This run uses the ASAP7 PDK with modified .lib files. The gates' delay, capacitance and power values were changed, so the results differ from those of the original ASAP7. The other PDK files (.lef, .gds, wire RC) are unchanged.

### src/rtl/id_decode_pipe.sv
// Decode stage: register file, opcode decode, load-use stall, two-word immediates and
// interrupt micro-op sequencing behind a registered ID/EX stage. Optional macro: REG_BYPASS_EN.
module id_decode_pipe #(
  parameter int WIDTH = 16,
  parameter int NREGS = 8,
  localparam int REG_AW = $clog2(NREGS)
) (
  input  logic              clk,
  input  logic              rst,
  input  logic              in_valid,
  input  logic [WIDTH-1:0]  in_instr,
  output logic              in_ready,
  input  logic              flush,
  input  logic              int_req,
  output logic              int_ack,
  input  logic              wb_en,
  input  logic [REG_AW-1:0] wb_addr,
  input  logic [WIDTH-1:0]  wb_data,
  output logic              out_valid,
  input  logic              out_ready,
  output logic [4:0]        out_op,
  output logic [WIDTH-1:0]  out_op1,
  output logic [WIDTH-1:0]  out_op2,
  output logic [WIDTH-1:0]  out_imm,
  output logic [REG_AW-1:0] out_dst,
  output logic              out_regwr,
  output logic              out_memr,
  output logic              out_memwr
);

  localparam int HDR_W = 5 + 2 * REG_AW;

  typedef enum logic [1:0] {RUN, IMM, INT1, INT2} state_t;

  typedef struct packed {
    logic              valid;
    logic [4:0]        op;
    logic [WIDTH-1:0]  op1;
    logic [WIDTH-1:0]  op2;
    logic [WIDTH-1:0]  imm;
    logic [REG_AW-1:0] dst;
    logic              regwr;
    logic              memr;
    logic              memwr;
  } ex_t;

  function automatic logic [4:0] hdr_op(input logic [HDR_W-1:0] h);
    return h[HDR_W-1 -: 5];
  endfunction

  function automatic logic [REG_AW-1:0] hdr_rs(input logic [HDR_W-1:0] h);
    return h[HDR_W-6 -: REG_AW];
  endfunction

  function automatic logic [REG_AW-1:0] hdr_rd(input logic [HDR_W-1:0] h);
    return h[REG_AW-1:0];
  endfunction

  // Returns {regwr, memr, memwr}.
  function automatic logic [2:0] dec_flags(input logic [4:0] op);
    logic [2:0] f;
    f = 3'b000;
    case (op[4:3])
      2'b00: f = 3'b100;
      2'b01: begin
        if (op == 5'b01000) f = 3'b110;
        else if (op == 5'b01001) f = 3'b001;
      end
      2'b10: f = 3'b100;
      default: f = 3'b000;
    endcase
    return f;
  endfunction

  function automatic ex_t mk_ex(input logic [4:0] op, input logic [WIDTH-1:0] op1,
                                input logic [WIDTH-1:0] op2, input logic [WIDTH-1:0] imm,
                                input logic [REG_AW-1:0] dst);
    ex_t e;
    logic [2:0] f;
    f       = dec_flags(op);
    e.valid = 1'b1;
    e.op    = op;
    e.op1   = op1;
    e.op2   = op2;
    e.imm   = imm;
    e.dst   = dst;
    e.regwr = f[2];
    e.memr  = f[1];
    e.memwr = f[0];
    return e;
  endfunction

  state_t            state_q, state_d, state_eff;
  logic [HDR_W-1:0]  first_q, first_d, in_hdr, src_hdr;
  logic              pending_q, pending_d;
  logic              last_memr_q, last_memr_d;
  logic [REG_AW-1:0] last_dst_q, last_dst_d;
  logic [WIDTH-1:0]  regs_q [NREGS];
  logic [WIDTH-1:0]  regs_d [NREGS];
  ex_t               ex_q, ex_d;
  logic              int_ack_q, int_ack_d;
  logic              adv, stall, take, in_rdy, accept, uses_rd;
  logic [4:0]        in_op;
  logic [WIDTH-1:0]  rs_val, rd_val;

  assign in_hdr  = in_instr[WIDTH-1 -: HDR_W];
  assign in_op   = hdr_op(in_hdr);
  assign adv     = !ex_q.valid | out_ready;
  assign uses_rd = (in_op[4:3] == 2'b00) | (in_op == 5'b01001);
  assign stall   = (state_q == RUN) & last_memr_q &
                   ((hdr_rs(in_hdr) == last_dst_q) | (uses_rd & (hdr_rd(in_hdr) == last_dst_q)));
  assign take    = (state_q == RUN) & pending_q & adv;
  assign in_rdy  = rst & !flush & adv & ((state_q == RUN) | (state_q == IMM)) & !stall & !take;
  assign accept  = in_valid & in_rdy;
  // Interrupt entry is resolved in the same cycle, so the PC push issues without a bubble.
  assign state_eff = take ? INT1 : state_q;
  assign src_hdr   = (state_q == IMM) ? first_q : in_hdr;

  always_comb begin
    regs_d = regs_q;
    if (wb_en) regs_d[wb_addr] = wb_data;
  end

  always_comb begin
    rs_val = regs_q[hdr_rs(src_hdr)];
    rd_val = regs_q[hdr_rd(src_hdr)];
`ifdef REG_BYPASS_EN
    if (wb_en && (wb_addr == hdr_rs(src_hdr))) rs_val = wb_data;
    if (wb_en && (wb_addr == hdr_rd(src_hdr))) rd_val = wb_data;
`endif
  end

  always_comb begin
    state_d     = state_q;
    first_d     = first_q;
    pending_d   = pending_q | int_req;
    last_memr_d = last_memr_q;
    last_dst_d  = last_dst_q;
    ex_d        = ex_q;
    int_ack_d   = 1'b0;
    if (flush) begin
      state_d     = RUN;
      ex_d.valid  = 1'b0;
      ex_d.regwr  = 1'b0;
      ex_d.memr   = 1'b0;
      ex_d.memwr  = 1'b0;
      last_memr_d = 1'b0;
      last_dst_d  = '0;
    end else if (adv) begin
      ex_d.valid = 1'b0;
      ex_d.regwr = 1'b0;
      ex_d.memr  = 1'b0;
      ex_d.memwr = 1'b0;
      case (state_eff)
        RUN: begin
          if (accept) begin
            if (in_op[4:3] == 2'b10) begin
              first_d = in_hdr;
              state_d = IMM;
            end else begin
              ex_d = mk_ex(in_op, rs_val, rd_val, '0, hdr_rd(in_hdr));
            end
          end
        end
        IMM: begin
          if (accept) begin
            ex_d    = mk_ex(hdr_op(first_q), rs_val, rd_val, in_instr, hdr_rd(first_q));
            state_d = RUN;
          end
        end
        INT1: begin
          pending_d = 1'b0;
          ex_d      = mk_ex(5'b11100, '0, '0, '0, '0);
          state_d   = INT2;
        end
        INT2: begin
          ex_d      = mk_ex(5'b11101, '0, '0, '0, '0);
          int_ack_d = 1'b1;
          state_d   = RUN;
        end
        default: state_d = RUN;
      endcase
      last_memr_d = ex_d.valid & ex_d.memr;
      last_dst_d  = ex_d.dst;
    end
  end

  always_ff @(posedge clk or negedge rst) begin
    if (!rst) begin
      state_q     <= RUN;
      first_q     <= '0;
      pending_q   <= 1'b0;
      last_memr_q <= 1'b0;
      last_dst_q  <= '0;
      ex_q        <= '0;
      int_ack_q   <= 1'b0;
      for (int i = 0; i < NREGS; i++) regs_q[i] <= '0;
    end else begin
      state_q     <= state_d;
      first_q     <= first_d;
      pending_q   <= pending_d;
      last_memr_q <= last_memr_d;
      last_dst_q  <= last_dst_d;
      ex_q        <= ex_d;
      int_ack_q   <= int_ack_d;
      regs_q      <= regs_d;
    end
  end

  assign in_ready  = in_rdy;
  assign int_ack   = int_ack_q;
  assign out_valid = ex_q.valid;
  assign out_op    = ex_q.op;
  assign out_op1   = ex_q.op1;
  assign out_op2   = ex_q.op2;
  assign out_imm   = ex_q.imm;
  assign out_dst   = ex_q.dst;
  assign out_regwr = ex_q.regwr;
  assign out_memr  = ex_q.memr;
  assign out_memwr = ex_q.memwr;

endmodule

### config.mk
export PLATFORM = asap7
export DESIGN_NAME = id_decode_pipe
export DESIGN_NICKNAME = d
export VERILOG_FILES = /design/src/rtl/id_decode_pipe.sv
export SDC_FILE = /design/constraint.sdc
export NUM_CORES = 1
export LEC_CHECK = 0
export BUFFER_PORTS_ARGS = -buffer_cell BUFx4_ASAP7_75t_R
export CORE_MARGIN = 1
export CORE_UTILIZATION = 55
export CORNER = TC
export CTS_CLUSTER_SIZE = 8
export DETAILED_ROUTE_END_ITERATION = 7
export PLACE_DENSITY_LB_ADDON = 0.12
export SLEW_MARGIN = 30
export SYNTH_ARGS = -nofsm -noshare
export SYNTH_HDL_FRONTEND = slang
export SYNTH_SLANG_ARGS = --single-unit
export TC_NLDM_LIB_FILES = /design/modified/asap7sc7p5t_AO_RVT_TT_nldm_211120.lib /design/modified/asap7sc7p5t_INVBUF_RVT_TT_nldm_220122.lib /design/modified/asap7sc7p5t_OA_RVT_TT_nldm_211120.lib /design/modified/asap7sc7p5t_SIMPLE_RVT_TT_nldm_211120.lib /design/modified/asap7sc7p5t_SEQ_RVT_TT_nldm_220123.lib
### constraint.sdc
# times in ps, capacitances in fF
create_clock -name clk -period 660 [get_ports clk]
set_input_delay 132 -clock clk [delete_from_list [all_inputs] [get_ports clk]]
set_output_delay 132 -clock clk [all_outputs]
set_load 2 [all_outputs]
### asap7_excerpts/config.mk
# From asap7/config.mk (excerpt)
# A value set with ?= is a default, which the design's own settings replace.
export DONT_USE_CELLS          = *x1p*_ASAP7* *xp*_ASAP7*
export DONT_USE_CELLS          += SDF* ICG*
export MIN_ROUTING_LAYER       ?= M2
export MIN_CLK_ROUTING_LAYER   ?= M4
export MAX_ROUTING_LAYER       ?= M7
### asap7_excerpts/tech.lef
# From asap7/lef/asap7_tech_1x_201209.lef (excerpt)
LAYER M2
  TYPE ROUTING ;
  DIRECTION HORIZONTAL ;
  WIDTH 0.018 ;
  PITCH 0.045 0.036 ;
END M2
LAYER M3
  TYPE ROUTING ;
  DIRECTION VERTICAL ;
  PITCH 0.036 ;
  WIDTH 0.018 ;
END M3
LAYER M4
  TYPE ROUTING ;
  DIRECTION HORIZONTAL ;
  PITCH 0.048 ;
  WIDTH 0.024 ;
END M4
LAYER M5
  TYPE ROUTING ;
  DIRECTION VERTICAL ;
  PITCH 0.048 ;
  WIDTH 0.024 ;
END M5
LAYER M6
  TYPE ROUTING ;
  DIRECTION HORIZONTAL ;
  PITCH 0.064 ;
  WIDTH 0.032 ;
END M6
LAYER M7
  TYPE ROUTING ;
  DIRECTION VERTICAL ;
  PITCH 0.064 ;
  WIDTH 0.032 ;
  TYPE ROUTING ;
  DIRECTION VERTICAL ;
END M7
# From asap7/lef/asap7sc7p5t_28_R_1x_220121a.lef (excerpt)
SITE asap7sc7p5t
  CLASS CORE ;
  SIZE 0.054 BY 0.270 ;
END asap7sc7p5t
### asap7_excerpts/setRC.tcl
# From asap7/setRC.tcl (excerpt)
# Resistance in kohm and capacitance in fF, per um of wire. Final timing uses extracted values instead.
set_layer_rc -layer M2 -resistance 4.62311E-02 -capacitance 1.84542E-01
set_layer_rc -layer M3 -resistance 3.63251E-02 -capacitance 1.53955E-01
set_layer_rc -layer M4 -resistance 2.03083E-02 -capacitance 1.89434E-01
set_layer_rc -layer M5 -resistance 1.93005E-02 -capacitance 1.71593E-01
set_layer_rc -layer M6 -resistance 1.18619E-02 -capacitance 1.76146E-01
set_layer_rc -layer M7 -resistance 1.25311E-02 -capacitance 1.47030E-01
set_wire_rc -signal -resistance 3.23151E-02 -capacitance 1.73323E-01
set_wire_rc -clock -resistance 5.13971E-02 -capacitance 1.44549E-01
### asap7_excerpts/modified/cells.lib
/* modified .lib: these are not the original PDK's values */
/* An excerpt, not the whole library; the values are the modified ones that the flow read. Cells:
   for some kinds of gate, the type with the most instances after synthesis of the first run. It
   also covers part of the worst setup path after synthesis of the first run. Some of that path's
   arcs have their delay table, with only the index points near the path's slews and loads. Where
   several tables fit an arc's edges, the slowest sets its delay; tables that set no delay on this
   path are left out. Further tables are examples, with their first few index points only. Units and
   nominal conditions, the same in each file, are given once. Everything else is left out. */
/* /design/modified/asap7sc7p5t_AO_RVT_TT_nldm_211120.lib (modified) */
library (asap7sc7p5t_AO_RVT_TT_nldm_211120) {
  delay_model : table_lookup;
  capacitive_load_unit (1,ff);
  leakage_power_unit : "1pW";
  time_unit : "1ps";
  voltage_unit : "1V";
  nom_voltage : 0.7;
  lu_table_template (delay_template_7x7_x1) {
    variable_1 : input_net_transition;
    variable_2 : total_output_net_capacitance;
  }
  power_lut_template (power_template_7x7_x1) {
    variable_1 : input_transition_time;
    variable_2 : total_output_net_capacitance;
  }
  cell (AOI211x1_ASAP7_75t_R) {
    area : 0.17496;
    leakage_power () {
      value : 128.513;
    }
    pin (Y) {
      direction : output;
      function : "(!A1 * !B * !C) + (!A2 * !B * !C)";
      max_capacitance : 46.08;
      timing () {
        related_pin : "A1";
        timing_sense : negative_unate;
        timing_type : combinational;
        cell_rise (delay_template_7x7_x1) {
          index_1 ("5, 10");
          index_2 ("0.72, 1.44");
          values ( \
            "14.0822, 18.5303", \
            "15.4634, 19.9234" \
          );
        }
      }
      internal_power () {
        related_pin : "C";
        when : "(!A1 * !A2 * !B)";
        rise_power (power_template_7x7_x1) {
          index_1 ("5, 10");
          index_2 ("0.72, 1.44");
          values ( \
            "0.280321, 0.284", \
            "0.273465, 0.277015" \
          );
        }
      }
    }
    pin (A1) {
      direction : input;
      capacitance : 0.845993;
      rise_capacitance : 0.837762;
      fall_capacitance : 0.845993;
    }
    pin (A2) {
      direction : input;
      capacitance : 0.93221;
      rise_capacitance : 0.915952;
      fall_capacitance : 0.93221;
    }
    pin (B) {
      direction : input;
      capacitance : 0.907092;
      rise_capacitance : 0.892972;
      fall_capacitance : 0.907092;
    }
    pin (C) {
      direction : input;
      capacitance : 0.993116;
      rise_capacitance : 0.993116;
      fall_capacitance : 0.992415;
    }
  }
}
/* /design/modified/asap7sc7p5t_INVBUF_RVT_TT_nldm_220122.lib (modified) */
library (asap7sc7p5t_INVBUF_RVT_TT_nldm_211120) {
  lu_table_template (delay_template_7x7_x1) {
    variable_1 : input_net_transition;
    variable_2 : total_output_net_capacitance;
  }
  cell (BUFx2_ASAP7_75t_R) {
    area : 0.0729;
    leakage_power () {
      value : 110.505;
    }
    pin (Y) {
      direction : output;
      function : "A";
      max_capacitance : 92.16;
    }
    pin (A) {
      direction : input;
      capacitance : 0.609078;
      rise_capacitance : 0.609078;
      fall_capacitance : 0.609022;
    }
  }
  cell (BUFx6f_ASAP7_75t_R) {
    area : 0.1458;
    pin (Y) {
      direction : output;
      function : "A";
      max_capacitance : 184.32;
      timing () {
        related_pin : "A";
        timing_sense : positive_unate;
        timing_type : combinational;
        cell_fall (delay_template_7x7_x1) {
          index_1 ("40, 80");
          index_2 ("2.88, 5.76, 11.52, 23.04");
          values ( \
            "32.4557, 35.2267, 39.8662, 47.9112", \
            "42.3384, 45.3548, 50.1879, 58.4413" \
          );
        }
      }
    }
    pin (A) {
      direction : input;
      capacitance : 1.37127;
      rise_capacitance : 1.36993;
      fall_capacitance : 1.37127;
    }
  }
  cell (INVx1_ASAP7_75t_R) {
    area : 0.04374;
    leakage_power () {
      value : 54.2283;
    }
    pin (Y) {
      direction : output;
      function : "!A";
      max_capacitance : 46.08;
      timing () {
        related_pin : "A";
        timing_sense : negative_unate;
        timing_type : combinational;
        cell_rise (delay_template_7x7_x1) {
          index_1 ("5, 10");
          index_2 ("0.72, 1.44, 2.88");
          values ( \
            "9.18651, 13.0889, 20.7154", \
            "11.5701, 15.4491, 23.0262" \
          );
        }
      }
    }
    pin (A) {
      direction : input;
      capacitance : 0.632327;
      rise_capacitance : 0.632327;
      fall_capacitance : 0.63204;
    }
  }
}
/* /design/modified/asap7sc7p5t_OA_RVT_TT_nldm_211120.lib (modified) */
library (asap7sc7p5t_OA_RVT_TT_nldm_211120) {
  lu_table_template (delay_template_7x7_x1) {
    variable_1 : input_net_transition;
    variable_2 : total_output_net_capacitance;
  }
  cell (OA21x2_ASAP7_75t_R) {
    area : 0.10206;
    leakage_power () {
      value : 170.709;
    }
    pin (Y) {
      direction : output;
      function : "(A1 * B) + (A2 * B)";
      max_capacitance : 92.16;
      timing () {
        related_pin : "B";
        timing_sense : positive_unate;
        timing_type : combinational;
        when : "(A1 * !A2)";
        cell_rise (delay_template_7x7_x1) {
          index_1 ("40, 80");
          index_2 ("1.44, 2.88, 5.76");
          values ( \
            "58.8834, 66.3499, 79.2889", \
            "71.1393, 78.8091, 91.8932" \
          );
        }
      }
    }
    pin (A1) {
      direction : input;
      capacitance : 0.615699;
      rise_capacitance : 0.607331;
      fall_capacitance : 0.615699;
    }
    pin (A2) {
      direction : input;
      capacitance : 0.649229;
      rise_capacitance : 0.648156;
      fall_capacitance : 0.649229;
    }
    pin (B) {
      direction : input;
      capacitance : 0.635646;
      rise_capacitance : 0.635646;
      fall_capacitance : 0.627273;
    }
  }
}
/* /design/modified/asap7sc7p5t_SIMPLE_RVT_TT_nldm_211120.lib (modified) */
library (asap7sc7p5t_SIMPLE_RVT_TT_nldm_211120) {
  lu_table_template (delay_template_7x7_x1) {
    variable_1 : input_net_transition;
    variable_2 : total_output_net_capacitance;
  }
  power_lut_template (power_template_7x7_x1) {
    variable_1 : input_transition_time;
    variable_2 : total_output_net_capacitance;
  }
  cell (AND3x1_ASAP7_75t_R) {
    area : 0.08748;
    leakage_power () {
      value : 167.262;
    }
    pin (Y) {
      direction : output;
      function : "(A * B * C)";
      max_capacitance : 46.08;
      timing () {
        related_pin : "A";
        timing_sense : positive_unate;
        timing_type : combinational;
        cell_rise (delay_template_7x7_x1) {
          index_1 ("5, 10");
          index_2 ("0.72, 1.44");
          values ( \
            "24.9696, 29.2816", \
            "26.4469, 30.8127" \
          );
        }
      }
      internal_power () {
        related_pin : "C";
        rise_power (power_template_7x7_x1) {
          index_1 ("5, 10, 20");
          index_2 ("0.72, 1.44");
          values ( \
            "0.126918, 0.132454", \
            "0.122744, 0.128027", \
            "0.116591, 0.121384" \
          );
        }
      }
    }
    pin (A) {
      direction : input;
      capacitance : 0.471804;
      rise_capacitance : 0.471282;
      fall_capacitance : 0.471804;
    }
    pin (B) {
      direction : input;
      capacitance : 0.442412;
      rise_capacitance : 0.442412;
      fall_capacitance : 0.432881;
    }
    pin (C) {
      direction : input;
      capacitance : 0.441832;
      rise_capacitance : 0.441832;
      fall_capacitance : 0.431422;
    }
  }
  cell (NAND2x1_ASAP7_75t_R) {
    area : 0.08748;
    leakage_power () {
      value : 95.7973;
    }
    pin (Y) {
      direction : output;
      function : "(!A) + (!B)";
      max_capacitance : 46.08;
      timing () {
        related_pin : "B";
        timing_sense : negative_unate;
        timing_type : combinational;
        cell_rise (delay_template_7x7_x1) {
          index_1 ("5, 10, 20, 40");
          index_2 ("0.72, 1.44");
          values ( \
            "17.0064, 23.1949", \
            "20.5272, 26.6006", \
            "26.883, 33.8954", \
            "35.9073, 45.4748" \
          );
        }
      }
    }
    pin (A) {
      direction : input;
      capacitance : 0.841656;
      rise_capacitance : 0.841656;
      fall_capacitance : 0.810875;
    }
    pin (B) {
      direction : input;
      capacitance : 0.841781;
      rise_capacitance : 0.840517;
      fall_capacitance : 0.841781;
    }
  }
  cell (NOR2x1_ASAP7_75t_R) {
    area : 0.08748;
    leakage_power () {
      value : 91.9103;
    }
    pin (Y) {
      direction : output;
      function : "(!A * !B)";
      max_capacitance : 46.08;
    }
    pin (A) {
      direction : input;
      capacitance : 0.86117;
      rise_capacitance : 0.828819;
      fall_capacitance : 0.86117;
    }
    pin (B) {
      direction : input;
      capacitance : 0.874775;
      rise_capacitance : 0.874775;
      fall_capacitance : 0.872651;
    }
  }
  cell (NOR3x2_ASAP7_75t_R) {
    area : 0.2916;
    pin (Y) {
      direction : output;
      function : "(!A * !B * !C)";
      max_capacitance : 92.16;
      timing () {
        related_pin : "A";
        timing_sense : negative_unate;
        timing_type : combinational;
        cell_fall (delay_template_7x7_x1) {
          index_1 ("20, 40, 80, 160");
          index_2 ("2.88, 5.76, 11.52");
          values ( \
            "28.9189, 37.6107, 54.6994", \
            "37.6209, 49.1492, 66.7626", \
            "49.8506, 65.0153, 88.6091", \
            "67.0891, 88.0097, 120.444" \
          );
        }
      }
    }
    pin (A) {
      direction : input;
      capacitance : 2.29005;
      rise_capacitance : 2.29005;
      fall_capacitance : 2.28331;
    }
    pin (B) {
      direction : input;
      capacitance : 2.23956;
      rise_capacitance : 2.15191;
      fall_capacitance : 2.23956;
    }
    pin (C) {
      direction : input;
      capacitance : 2.06596;
      rise_capacitance : 1.9687;
      fall_capacitance : 2.06596;
    }
  }
  cell (OR3x1_ASAP7_75t_R) {
    area : 0.08748;
    leakage_power () {
      value : 104.714;
    }
    pin (Y) {
      direction : output;
      function : "(A) + (B) + (C)";
      max_capacitance : 46.08;
      timing () {
        related_pin : "C";
        timing_sense : positive_unate;
        timing_type : combinational;
        cell_rise (delay_template_7x7_x1) {
          index_1 ("20, 40, 80");
          index_2 ("1.44, 2.88");
          values ( \
            "38.9449, 49.2231", \
            "46.8772, 57.2313", \
            "57.5102, 67.6758" \
          );
        }
      }
    }
    pin (A) {
      direction : input;
      capacitance : 0.556018;
      rise_capacitance : 0.556018;
      fall_capacitance : 0.554047;
    }
    pin (B) {
      direction : input;
      capacitance : 0.519878;
      rise_capacitance : 0.509238;
      fall_capacitance : 0.519878;
    }
    pin (C) {
      direction : input;
      capacitance : 0.520147;
      rise_capacitance : 0.508515;
      fall_capacitance : 0.520147;
    }
  }
  cell (TIEHIx1_ASAP7_75t_R) {
    area : 0.04374;
    leakage_power () {
      value : 1.33279;
    }
    pin (H) {
      direction : output;
      function : "1";
    }
  }
  cell (XNOR2x2_ASAP7_75t_R) {
    area : 0.16038;
    leakage_power () {
      value : 316.96;
    }
    pin (Y) {
      direction : output;
      function : "(A * B) + (!A * !B)";
      max_capacitance : 92.16;
      timing () {
        related_pin : "A";
        timing_sense : positive_unate;
        timing_type : combinational;
        when : "B";
        cell_rise (delay_template_7x7_x1) {
          index_1 ("5, 10");
          index_2 ("1.44, 2.88, 5.76");
          values ( \
            "23.9082, 27.943, 34.8722", \
            "25.1688, 29.2031, 36.1336" \
          );
        }
      }
    }
    pin (A) {
      direction : input;
      capacitance : 1.08937;
      rise_capacitance : 1.0846;
      fall_capacitance : 1.08937;
    }
    pin (B) {
      direction : input;
      capacitance : 1.05319;
      rise_capacitance : 1.05319;
      fall_capacitance : 0.936062;
    }
  }
}
/* /design/modified/asap7sc7p5t_SEQ_RVT_TT_nldm_220123.lib (modified) */
library (asap7sc7p5t_SEQ_RVT_TT_nldm_220123) {
  lu_table_template (delay_template_7x7) {
    variable_1 : input_net_transition;
    variable_2 : total_output_net_capacitance;
  }
  power_lut_template (passive_power_template_7x1) {
    variable_1 : input_transition_time;
  }
  cell (DFFASRHQNx1_ASAP7_75t_R) {
    area : 0.37908;
    leakage_power () {
      value : 441.489;
    }
    pin (QN) {
      direction : output;
      function : "IQN";
      max_capacitance : 46.08;
      timing () {
        related_pin : "CLK";
        timing_sense : non_unate;
        timing_type : rising_edge;
        cell_fall (delay_template_7x7) {
          index_1 ("5, 10");
          index_2 ("1.44, 2.88");
          values ( \
            "104.058, 120.317", \
            "107.146, 123.412" \
          );
        }
      }
    }
    pin (CLK) {
      direction : input;
      capacitance : 0.513818;
      rise_capacitance : 0.513818;
      fall_capacitance : 0.511817;
      internal_power () {
        when : "(!D * !RESETN * !SETN * !QN)";
        rise_power (passive_power_template_7x1) {
          index_1 ("5, 10, 20");
          values ( \
            "0.395181, 0.39088, 0.383657" \
          );
        }
      }
    }
    pin (D) {
      direction : input;
      capacitance : 0.623464;
      rise_capacitance : 0.623464;
      fall_capacitance : 0.620218;
    }
    pin (RESETN) {
      direction : input;
      capacitance : 0.821167;
      rise_capacitance : 0.821167;
      fall_capacitance : 0.81843;
    }
    pin (SETN) {
      direction : input;
      capacitance : 1.19819;
      rise_capacitance : 1.19574;
      fall_capacitance : 1.19819;
    }
    ff (IQN,IQNN) {
      clear : "!SETN";
      clocked_on : "CLK";
      next_state : "!D";
      preset : "!RESETN";
    }
  }
}
Results with the modified .lib:
=== Use of the excerpt's cells after synthesis of the first run ===
{| class="wikitable"
|+ Cells by type
! cell !! number !! total area (sq um)
|-
| DFFASRHQNx1 || 206 || 78.090
|-
| AND3x1 || 138 || 12.072
|-
| AOI211x1 || 129 || 22.570
|-
| NOR2x1 || 99 || 8.661
|-
| BUFx2 || 99 || 7.217
|-
| INVx1 || 84 || 3.674
|-
| OR3x1 || 77 || 6.736
|-
| NAND2x1 || 54 || 4.724
|-
| OA21x2 || 51 || 5.205
|-
| XNOR2x2 || 6 || 0.962
|-
| BUFx6f || 3 || 0.437
|-
| NOR3x2 || 1 || 0.292
|-
| TIEHIx1 || 1 || 0.044
|-
| other types (26) || 241 || 25.398
|-
| total || 1189 || 176.083
|}

=== Slew, load and delay along the worst setup path after synthesis of the first run ===
OpenSTA, ideal clock, no wires.

* Kind: flip-flop to flip-flop
* Launch clock arrival: 0.0 ps

{| class="wikitable"
|+ Arc by arc
! cell !! pins !! edges !! slew at the input (ps) !! fanout !! load (fF) !! arc delay (ps)
|-
| DFFASRHQNx1 || CLK to QN || rise to fall || 0.0 || 2 || 2.59 || 113.9
|-
| BUFx6f || A to Y || fall to fall || 64.5 || 10 || 5.48 || 41.1
|-
| NAND2x1 || A to Y || fall to rise || 15.6 || 2 || 0.94 || 30.4
|-
| OR3x1 || C to Y || rise to rise || 57.9 || 2 || 2.85 || 61.7
|-
| NOR3x2 || A to Y || rise to fall || 49.8 || 8 || 4.92 || 49.4
|-
| OR5x1 || C to Y || fall to fall || 58.6 || 2 || 1.98 || 105.6
|-
| BUFx6f || A to Y || fall to fall || 45.2 || 10 || 8.23 || 38.5
|-
| NAND2x1 || B to Y || fall to rise || 18.1 || 1 || 0.64 || 24.9
|-
| OA21x2 || B to Y || rise to rise || 47.9 || 1 || 0.62 || 57.0
|}

* Arrival time: 522.6 ps
* Data required time: 609.9 ps
* Slack: 87.3 ps

Results with the modified .lib:
==> impl_summary.txt, run 1 <==
----------------------------------------------------
[STA]
  Slew at the pin with the worst max-slew slack ... 212 ps
  Final setup violation count ... 0
  Final hold slack ... 24.1 ps
  Total count of max-transition violations in the final report ... 0
  Final period utilization ... 0.969
  Minimum clock period after layout ... 640 ps
  Maximum operating frequency ... ~1600 MHz
  Slew HR ... 0.339
  Worst-case setup margin in the final layout ... 20.4 ps
  Final-report hold violation count ... 0
  Largest clock skew in the final design ... a little over 10 ps
  Unrepaired setup endpoints after global routing ... no
  Setup Total Neg Slack ... 0 ps

[Synth]
  Share of async-settable or async-resettable flops after synthesis ... 1.00
  Flip-flop cell with the highest count after synthesis ... DFFASRHQNx1_ASAP7_75t_R
  Sequential element share of the synthesized area ... 0.443
  Post-synthesis cell type count ... 39
  Avg Synthesized Cell Area ... 0.148 um2
  Synthesized cell area ... roughly 180 um2
  Warnings, synthesis ... 1
  Cells after synthesis ... 1,189
  Cell with the most instances after synthesis ... DFFASRHQNx1_ASAP7_75t_R
  Leading cell types by count after synthesis ... DFFASRHQNx1_ASAP7_75t_R, AND3x1_ASAP7_75t_R, AOI211x1_ASAP7_75t_R, AO21x1_ASAP7_75t_R
  Leading post-synthesis cells by cell area ... DFFASRHQNx1_ASAP7_75t_R, AOI211x1_ASAP7_75t_R, AND3x1_ASAP7_75t_R
  #FFs+latches synth ... 206
  Cell taking the most area after synthesis ... DFFASRHQNx1_ASAP7_75t_R
  Share of the synthesized area in the top cell type ... 0.443

[Cells and area]
  ANT cells ... 0
  NumNets Final ... about 1,500
  Ratio of cells with drive above 1 in the final layout ... 0.190
  Area growth, synth to finish ... 14.8%
  Fraction of the core area covered by cells at the end of the flow ... 0.647

[Power]
  Fraction of power consumed by combinational cells ... 0.482
  Fraction of power consumed by the clock network ... 0.174
  Switching power summed over all nets ... 0.674 mW
  Internal power contribution ... 1.34 mW
  Tot Pwr ... 2.01 mW
  Worst IR Drop VDD ... 3360 uV
  Total power divided by cell area ... 9940 nW/um2
  Switching share of power ... 0.335
  Power share of the sequential group ... 0.344
  Leakage ... 161 nW

[Clocking]
  Cell chosen for the clock root ... BUFx4_ASAP7_75t_R
  Clock tree from TritonCTS ... built
  Clock network latency to the later pin of the worst-skew pair ... 128 ps
  Clock H-tree levels ... 1
  Buffers from clock root to sink, at most ... 3
  Clock slew at the register clock pins of the worst setup and hold paths ... 19 ps
  Number of clock buffers inserted by TritonCTS ... 29
  CTS sink cnt ... 206

[Setup path]
  Reg2reg start ... state_q[1]$_DFFE_PN0P_
  Largest incremental delay on the critical path ... approximately 120 ps
  Setup crit start ... state_q[0]$_DFFE_PN0P_
  Slowest library cell on the worst path ... DFFASRHQNx1_ASAP7_75t_R
  Crit end category ... output pin
  Data arrival, critical path ... about 510 ps
  Ordered list of cells on the worst path ... BUFx3, INVx2, OA31x2, AND3x1, AND2x2, BUFx4
  Critical-path maximum fanout ... 13
  Reg-to-reg endpoint ... out_valid$_DFFE_PN0P_
  Type of element launching the critical path ... flip-flop
  Worst-case reg-to-reg path depth ... 7
  Req. time, crit path ... 528 ps
  Slack of the worst reg-to-reg path ... about 43 ps
  Category of the critical setup timing path ... flip-flop to output pin

[Placed design]
  GPL Wtd Cong ... roughly 0.57
  Count of buffers from port buffering ... 103
  Final HPWL from detailed placement ... 2800 um
  Placement-stage worst setup slack ... roughly 34 ps

[Route]
  Wirelength, routed ... roughly 4400 um
  First-pass DRT Iterations ... 4
  Via density per instance ... 8.25
  Vias ... 13,200
  Antenna-violating nets left ... 0
  Number of remaining DRC errors ... 0
  Violation count after the first detailed-routing iteration ... 297
  Per-cell routed wire length ... 2.76 um

[GRT]
  M2 global-route usage ... 0.327
  Grt ovf ... 0
  Number of global-route vias before repair ... 11,500
  Fraction of M3 tracks used by global routing ... 0.279
  Most used routing layer ... M2
  GRT Overall Usage ... 0.134
  Largest net degree at the start of global routing ... 65
  M4 usage ... 0.0256
  First-pass GRT wire length ... ~6600 um

[Die]
  Total die area ... approximately 400 um2
  Site row count ... 65
  Core ar. ... roughly 310 um2
  Y dimension of the die ... 19.9 um
  Initial Utilization ... 0.563
  Die width ... 19.9 um
  IO Count ... 104

[Worst hold path]
  Hold Crit Class ... input pin to async pin

[Job]
  Max-cap viol count ... 0

[Outcome]
  Result of the run ... completed

----------------------------------------------------
==> layer usage <==
layer / vias to the layer above / part of all wire / routed length, um
M6: 0 / 0 / 0
M5: 0 / 0.026 / 113
M3: 1055 / 0.50 / 2200
M7: - / 0 / 0
M4: 103 / 0.14 / 618
M2: 7432 / 0.34 / 1490
M1: 4633 / - / -
==> placed cells by master (no fill, tap or decap), types with 49 or more instances in the layout <==
cell type	instances
DFFASRHQNx1_ASAP7_75t_R	206
TIEHIx1_ASAP7_75t_R	206
AND3x1_ASAP7_75t_R	138
AOI211x1_ASAP7_75t_R	129
AO21x1_ASAP7_75t_R	110
BUFx4_ASAP7_75t_R	105
NOR2x1_ASAP7_75t_R	99
INVx1_ASAP7_75t_R	83
OR3x1_ASAP7_75t_R	77
NAND2x1_ASAP7_75t_R	54
OA21x2_ASAP7_75t_R	51
AO32x1_ASAP7_75t_R	49
==> stage by stage <==
stage / instance area, um2 / cells
finish: 202 / 1603
CTS: 201 / 1598
global placement: 195 / 1557
global route: 202 / 1603
detailed placement: 195 / 1559
floorplan: 185 / 1394
==> critical path: cells and delay by family (launching register included) <==
family / cells / cell delay (ps)
compound gates: 1 / 77
flops: 1 / 116
buf+inv: 3 / 117
simple gates: 2 / 66
==> state kept, by name (all words and copies together), names as in the netlist <==
register     flops
regs_q         128
out_imm         16
out_op1         16
out_op2         16
first_q         11
out_op           5
last_dst_q       3
out_dst          3
state_q          2
int_ack          1
last_memr_q      1
out_memwr        1
out_regwr        1
out_valid        1
pending_q        1
==> area by class of cell <==
cell class              instances  area [um2]
tie cells                     206        9.01
fillers                      1633         111
clock inverters                 1      0.0729
inverters                      85        3.75
well taps                     130        3.79
multi-input cells             789        86.0
repair buffers                155        16.5
clock buffers                  31        5.00
flip-flops and latches        206        78.1
==> logic make-up (layout without fill, tap and decap cells) <==
| kind of cell | after synthesis | in the layout | synth area share |
|---|---|---|---|
| AO/OA/AOI/OAI | 371 | 371 | 0.271 |
| XOR/XNOR | 9 | 9 | 0.00820 |
| buffers and inverters | 193 | 272 | 0.0678 |
| flip-flops | 206 | 206 | 0.443 |
| other | 1 | 206 | 0.000248 |
| AND/OR/NAND/NOR | 409 | 409 | 0.209 |
==> repair_timing <==
item	4_1_cts	5_1_grt
pin swaps	1	2
hold buffers	2	0
endpoints found under the hold margin	3	0
setup buffers	5	1
setup endpoints to repair	1	1
resized for setup	1	0
==> power by group through the flow <==
stage,sequential (mW),combinational [mW],clock (mW)
after floorplan,0.697,0.773,0
after global placement,0.705,0.937,0
after detailed placement,0.706,0.943,0
after CTS,0.691,0.958,0.351
after global routing,0.696,1.00,0.365
final,0.692,0.969,0.349
==> worst max-delay path by stage <==
stage	end	slack, ps	depth (start not counted)
finish	in_ready	20	6
global route	in_ready	2	6
CTS	in_ready	13	6
detailed placement	first_q[6]$_DFFE_PN0P_	34	8
global placement	first_q[5]$_DFFE_PN0P_	37	8
floorplan	first_q[6]$_DFFE_PN0P_	87	8
No activity file was read; power rests on OpenSTA's default activity.
==> run 2: changes to the inputs <==
==> constraint.sdc (replaced) <==
# times in ps, capacitances in fF
create_clock -name clk -period 614 [get_ports clk]
set_input_delay 122.8 -clock clk [delete_from_list [all_inputs] [get_ports clk]]
set_output_delay 122.8 -clock clk [all_outputs]
set_load 2 [all_outputs]
Results with the modified .lib:
==> run 2 against run 1 <==
  * The run now ends with setup timing unresolved
  * Global-route usage is essentially flat
  * Highest routed layer unchanged
  * First-iteration DRC count grew 5.4%
  * Sequential power grew 7.5%
  * Critical path type unchanged
  * Largest cell class unchanged
  * Power grew 7.7%
==> impl_summary.txt, run 2 (same netlist as run 1, synthesis figures left out) <==
----------------------------------------------------
[Outcome]
  Result of the run ... complete, but fails checks
  Violated checks ... setup timing

[Route]
  Antenna-violating nets left ... 0 (unchanged)
  Number of remaining DRC errors ... 0 (unchanged)
  Vias ... 13,100 (-0.85%)
  Per-cell routed wire length ... 2.75 um (-0.32%)
  First-pass DRT Iterations ... 4 (unchanged)
  Via density per instance ... 8.18 (-0.79%)
  Wirelength, routed ... 4400 um (-0.38%)
  Violation count after the first detailed-routing iteration ... 313 (+5.4%)

[Setup path]
  Ordered list of cells on the worst path ... BUFx3, XNOR2x2, OR5x1, AND3x1, AND2x2, BUFx6f
  Largest incremental delay on the critical path ... 126 ps (+9 ps)
  Slowest library cell on the worst path ... DFFASRHQNx1_ASAP7_75t_R
  Setup crit start ... last_dst_q[2]$_DFFE_PN0P_
  Reg-to-reg endpoint ... out_valid$_DFFE_PN0P_
  Reg2reg start ... last_dst_q[2]$_DFFE_PN0P_
  Crit end category ... output pin
  CP Depth ... 6 (unchanged)
  End of the critical path ... in_ready
  Worst Path Buf+Inv ... 2 (-1)
  Slack of the worst reg-to-reg path ... 21 ps (-22 ps)
  Critical-path maximum fanout ... 4 (-9)
  Category of the critical setup timing path ... flip-flop to output pin
  Largest delay contributor family on the critical path ... simple AND/OR/NAND/NOR gates
  Type of element launching the critical path ... flip-flop
  Worst-case reg-to-reg path depth ... 9 (+2)
  Data arrival, critical path ... 512 ps (+4 ps)
  Req. time, crit path ... 491 ps (-37 ps)

[Cells and area]
  NumNets Final ... 1,514 (unchanged)
  Ratio of cells with drive above 1 in the final layout ... 0.190 (about the same)
  Area growth, synth to finish ... 15.1%
  Largest Register ... regs_q
  Most frequent cells in the layout ... DFFASRHQNx1_ASAP7_75t_R, TIEHIx1_ASAP7_75t_R, AND3x1_ASAP7_75t_R
  Sequential cell area in the final layout ... 78.1 um2 (unchanged)
  Number of flip-flops under the largest register name ... 128 (unchanged)
  Filler Cell Count ... 1,687 (+3.3%)
  ANT cells ... 0 (unchanged)
  Area of the multi-input gates ... 86.0 um2 (about the same)
  Cell Count, Final, Fillers Out ... 1,602 (-0.062%)

[Placed design]
  Final HPWL from detailed placement ... 2720 um (-2.7%)
  GPL Wtd Cong ... 0.572 (+0.12%)
  Number of placed instances with taps included ... 1,559 (unchanged)
  Count of buffers from port buffering ... 103 (unchanged)
  Placement-stage worst setup slack ... 17.1 ps (-17.1 ps)

[GRT]
  Grt ovf ... 0 (unchanged)
  Number of global-route vias before repair ... 11,700 (+1.7%)
  GRT Overall Usage ... 0.134 (-0.000285)
  First-pass GRT wire length ... 6660 um (+0.41%)
  Largest net degree at the start of global routing ... 96 (+48%)

[STA]
  Final setup violation count ... 1 (+1)
  Unrepaired setup endpoints after global routing ... yes
  Final hold slack ... 17.5 ps (-6.66 ps)
  Final period utilization ... 1.03
  Total count of max-transition violations in the final report ... 0 (unchanged)
  Worst-case setup margin in the final layout ... -20.7 ps (-41.1 ps)
  Largest clock skew in the final design ... 9.96 ps (-0.186 ps)
  Setup Total Neg Slack ... -20.7 ps (-20.7 ps)
  Slew at the pin with the worst max-slew slack ... 193 ps (-19.0 ps)
  Final-report hold violation count ... 0 (unchanged)
  Slew HR ... 0.398 (+0.0594)
  Maximum operating frequency ... 1580 MHz
  Minimum clock period after layout ... 635 ps

[Clocking]
  Clock H-tree levels ... 1 (unchanged)
  Clock tree from TritonCTS ... built
  CTS sink cnt ... 206 (unchanged)
  Buffers from clock root to sink, at most ... 3 (unchanged)
  Clock slew at the register clock pins of the worst setup and hold paths ... 18 ps (about the same)
  Cell chosen for the clock root ... BUFx4_ASAP7_75t_R
  Number of clock buffers inserted by TritonCTS ... 29 (unchanged)
  Clock network latency to the later pin of the worst-skew pair ... 128 ps (about the same)

[Die]
  Die width ... 19.9 um (unchanged)
  Y dimension of the die ... 19.9 um (unchanged)
  Initial Utilization ... 0.563 (unchanged)
  Core ar. ... 313 um2 (unchanged)
  Total die area ... 396 um2 (unchanged)
  Site row count ... 65 (unchanged)
  IO Count ... 104 (unchanged)

[Worst hold path]
  Hold Crit Class ... input pin to flip-flop

[Power]
  Worst IR Drop VDD ... 3390 uV (+0.96%)
  Leakage ... 163 nW (+0.93%)
  Total power divided by cell area ... 10,700 nW/um2 (+7.5%)

[Job]
  Max-cap viol count ... 0 (unchanged)

----------------------------------------------------
[run 2: repair_timing]
action                                  CTS  global route
setup buffers                             8             1
endpoints found under the hold margin     0             7
endpoints found under the setup margin    1             1
gates resized for setup                   4             0
hold buffers                              0             1
pin swaps                                 5             3
[run 2: cell type report]
type,count,area share
timing repair buffer,155,0.0834
inverter,85,0.0185
multi-input combinational,789,0.424
tap,130,0.0187
sequential,206,0.385
tie,206,0.0445
clock buffer,30,0.0248
clock inverter,1,0.000360
[run 2: layer usage]
metal,routed length (um),part of all wire,GRT usage
M7,0,0,0
M6,0,0,0
M5,103,0.023,0.0207
M4,613,0.14,0.0358
M3,2180,0.50,0.276
M2,1500,0.34,0.323
[run 2: through the flow]
stage,cell area (um2),power [mW],utilization
CTS,202,2.15,0.645
finish,203,2.17,0.648
global route,203,2.22,0.648
floorplan,185,1.58,-
detailed placement,196,1.77,0.626
global placement,196,1.76,0.626
[run 2: power breakdown]
part | internal (mW) | switching (mW) | leakage [nW]
registers | 0.672 | 0.0726 | 53.6
logic | 0.537 | 0.506 | 104
clock network | 0.233 | 0.145 | 5.59
total | 1.44 | 0.723 | 163
[run 2: worst reg2reg max path, stage delays in order (launching register included)]
cell	delay (ps)
DFFASRHQNx1_ASAP7_75t_R	130
BUFx3_ASAP7_75t_R	45
BUFx3_ASAP7_75t_R	27
XOR2x2_ASAP7_75t_R	29
AND5x1_ASAP7_75t_R	35
OR3x1_ASAP7_75t_R	63
BUFx3_ASAP7_75t_R	31
OR3x1_ASAP7_75t_R	70
AND2x4_ASAP7_75t_R	61
NAND2x1_ASAP7_75t_R	59
[run 2: worst min path at each step]
stage	start	cells past startpoint	slack, ps	to
detailed placement	out_op[2]$_DFFE_PN0P_	1	100	out_op[2]$_DFFE_PN0P_
global route	in_instr[4]	2	9	out_imm[4]$_DFFE_PN0P_
finish	in_instr[2]	2	17	out_imm[2]$_DFFE_PN0P_
global placement	out_op[4]$_DFFE_PN0P_	1	99	out_op[4]$_DFFE_PN0P_
floorplan	rst	0	85	first_q[0]$_DFFE_PN0P_
CTS	rst	2	7	out_imm[12]$_DFFE_PN0P_
==> run 3: changes to the inputs <==
--- a/config.mk
+++ b/config.mk
@@ -6,8 +6,10 @@
 export NUM_CORES = 1
 export LEC_CHECK = 0
 export BUFFER_PORTS_ARGS = -buffer_cell BUFx4_ASAP7_75t_R
+export CELL_PAD_IN_SITES_DETAIL_PLACEMENT = 0
+export CELL_PAD_IN_SITES_GLOBAL_PLACEMENT = 1
 export CORE_MARGIN = 1
-export CORE_UTILIZATION = 55
+export CORE_UTILIZATION = 50
 export CORNER = TC
 export CTS_CLUSTER_SIZE = 8
 export DETAILED_ROUTE_END_ITERATION = 7
==> constraint.sdc (replaced) <==
# times in ps, capacitances in fF
create_clock -name clk -period 600 [get_ports clk]
set_input_delay 120 -clock clk [delete_from_list [all_inputs] [get_ports clk]]
set_output_delay 120 -clock clk [all_outputs]
set_load 2 [all_outputs]
Results with the modified .lib:
==> run 3 against run 2 <==
  * The flow still finishes with violations (setup timing)
  * Non-clock buffer count up 28
  * Final cell count up 2.2%
  * Critical path type unchanged
  * Combinational power up 8%
  * Global-route usage down 0.71 points
  * Clock power up 2%
  * Sequential power up 2%
  * Highest routed layer unchanged
  * Largest power group unchanged
  * Routed wire length up 5.6%
==> impl_summary.txt, run 3 (same netlist as run 1, synthesis figures left out) <==
----------------------------------------------------
[Outcome]
  Result of the run ... complete, but fails checks
  Violated checks ... setup timing

[Setup path]
  Category of the critical setup timing path ... flip-flop to output pin
  Ordered list of cells on the worst path ... BUFx3, XNOR2x2, OR5x1, AND3x1, AND2x2, BUFx6f
  Worst Path Buf+Inv ... 2 (unchanged)
  Crit end category ... output pin
  Largest incremental delay on the critical path ... 110 ps (-16 ps)
  Req. time, crit path ... 480 ps (-11 ps)
  Slowest library cell on the worst path ... DFFASRHQNx1_ASAP7_75t_R
  Data arrival, critical path ... 490 ps (-21 ps)
  Type of element launching the critical path ... flip-flop
  Critical-path maximum fanout ... 3 (-1)
  Largest delay contributor family on the critical path ... simple AND/OR/NAND/NOR gates

[Cells and area]
  Area of the multi-input gates ... 86.6 um2 (+0.64%)
  Filler Cell Count ... 1,838 (+9.0%)
  Sequential cell area in the final layout ... 78.1 um2 (unchanged)
  Most frequent cells in the layout ... DFFASRHQNx1_ASAP7_75t_R, TIEHIx1_ASAP7_75t_R, AND3x1_ASAP7_75t_R
  Area growth, synth to finish ... 17.1%
  Design Area, Final ... 206 um2 (+1.7%)
  Largest Register ... regs_q
  Fraction of the core area covered by cells at the end of the flow ... 0.591 (-0.0575)
  Ratio of cells with drive above 1 in the final layout ... 0.210 (+0.0199)
  Number of flip-flops under the largest register name ... 128 (unchanged)
  NumNets Final ... 1,542 (+1.8%)
  Cell Count, Final, Fillers Out ... 1,637 (+2.2%)
  ANT cells ... 0 (unchanged)

[STA]
  Slew at the pin with the worst max-slew slack ... 193 ps (+0.919 ps)
  Final period utilization ... 1.02
  Final hold slack ... 10.8 ps (-6.64 ps)
  Minimum clock period after layout ... 610 ps
  Unrepaired setup endpoints after global routing ... yes
  Setup Total Neg Slack ... -10.5 ps (+10.3 ps)
  Total count of max-transition violations in the final report ... 0 (unchanged)
  Worst-case setup margin in the final layout ... -10.5 ps (+10.3 ps)
  Largest clock skew in the final design ... 10.5 ps (+0.505 ps)
  Final-report hold violation count ... 0 (unchanged)
  Final setup violation count ... 1 (unchanged)
  Slew HR ... 0.396 (-0.00287)
  Maximum operating frequency ... 1640 MHz

[Route]
  First-pass DRT Iterations ... 5 (+1)
  Via density per instance ... 8.17 (-0.22%)
  Violation count after the first detailed-routing iteration ... 280 (-11%)
  Routed M3 length ... 2280 um (+4.6%)
  Antenna-violating nets left ... 0 (unchanged)
  Number of remaining DRC errors ... 0 (unchanged)
  Per-cell routed wire length ... 2.84 um (+3.4%)
  Wire length on M2 ... 1700 um (+13%)
  Wirelength, routed ... 4650 um (+5.6%)
  M4 wire len ... 590 um (-3.8%)
  Vias ... 13,400 (+2.0%)

[GRT]
  First-pass GRT wire length ... 6870 um (+3.2%)
  GRT Overall Usage ... 0.127 (-0.00713)
  Grt ovf ... 0 (unchanged)
  Number of global-route vias before repair ... 11,500 (-1.3%)
  Largest net degree at the start of global routing ... 104 (+8.3%)

[Placed design]
  GPL Wtd Cong ... 0.566 (-1.1%)
  Count of buffers from port buffering ... 103 (unchanged)
  Placement-stage worst setup slack ... 18.5 ps (+1.47 ps)
  Final HPWL from detailed placement ... 2880 um (+5.8%)
  Number of placed instances with taps included ... 1,578 (+1.2%)
  Placed standard-cell area ... 197 um2 (+0.60%)

[Die]
  Y dimension of the die ... 20.8 um (+4.4%)
  Site row count ... 69 (+6.2%)
  Total die area ... 431 um2 (+9.0%)
  IO Count ... 104 (unchanged)
  Initial Utilization ... 0.504 (-0.0586)
  Die width ... 20.8 um (+4.4%)
  Core ar. ... 349 um2 (+12%)

[Clocking]
  Buffers from clock root to sink, at most ... 3 (unchanged)
  Count of hold-fix buffers inserted at cts ... 0 (unchanged)
  Clock network latency to the later pin of the worst-skew pair ... 128 ps (about the same)
  Cell chosen for the clock root ... BUFx4_ASAP7_75t_R
  Clock H-tree levels ... 1 (unchanged)
  Number of clock buffers inserted by TritonCTS ... 29 (unchanged)
  Clock slew at the register clock pins of the worst setup and hold paths ... 19 ps (about the same)
  CTS sink cnt ... 206 (unchanged)
  Clock tree from TritonCTS ... built

[Power]
  Leakage ... 167 nW (+2.6%)
  Worst IR Drop VDD ... 3720 uV (+9.7%)
  Tot Pwr ... 2.27 mW (+4.8%)
  Total power divided by cell area ... 11,000 nW/um2 (+3.0%)

[Worst hold path]
  Hold Crit Class ... input pin to async pin

[Job]
  Max-cap viol count ... 0 (unchanged)

----------------------------------------------------
-- run 3: cell type report --
class / instances / area share
multi-input cells: 789 / 0.420
flip-flops and latches: 206 / 0.379
repair buffers: 183 / 0.0956
tie cells: 206 / 0.0437
clock buffers: 30 / 0.0244
well taps: 138 / 0.0195
inverters: 85 / 0.0181
-- run 3: report_power, final --
group	internal, mW	leakage [nW]	total (mW)	switching [mW]
clock network	0.238	5.51	0.387	0.149
logic	0.589	108	1.12	0.534
registers	0.687	53.6	0.760	0.0728
-- run 3: final timing paths --
kind,start,endpoint,slack [ps],depth (start not counted)
max,last_dst_q[0]$_DFFE_PN0P_,in_ready,-10,6
min,rst,regs_q[71]$_DFFE_PN0P_,11,2
max reg2reg,state_q[0]$_DFFE_PN0P_,first_q[5]$_DFFE_PN0P_,7,10
min reg2reg,out_op[4]$_DFFE_PN0P_,out_op[4]$_DFFE_PN0P_,98,1
max in group asynchronous,rst,regs_q[16]$_DFFE_PN0P_,325,5
min in group clk,in_instr[2],out_imm[2]$_DFFE_PN0P_,14,2
-- run 3: per-layer routing --
metal  vias to the layer above  global-route usage  part of all wire
M5                           0              0.0170             0.017
M1                        4687                   -                 -
M7                           -                   0                 0
M4                          96              0.0301              0.13
M3                         993               0.260              0.49
M6                           0                   0                 0
M2                        7591               0.313              0.37
-- run 3: timing repair --
| action | CTS | global route |
|---|---|---|
| setup buffers | 11 | 13 |
| resized for setup | 3 | 11 |
| endpoints found under the setup margin | 1 | 11 |
| cloned | 0 | 2 |
| pin swaps | 5 | 11 |
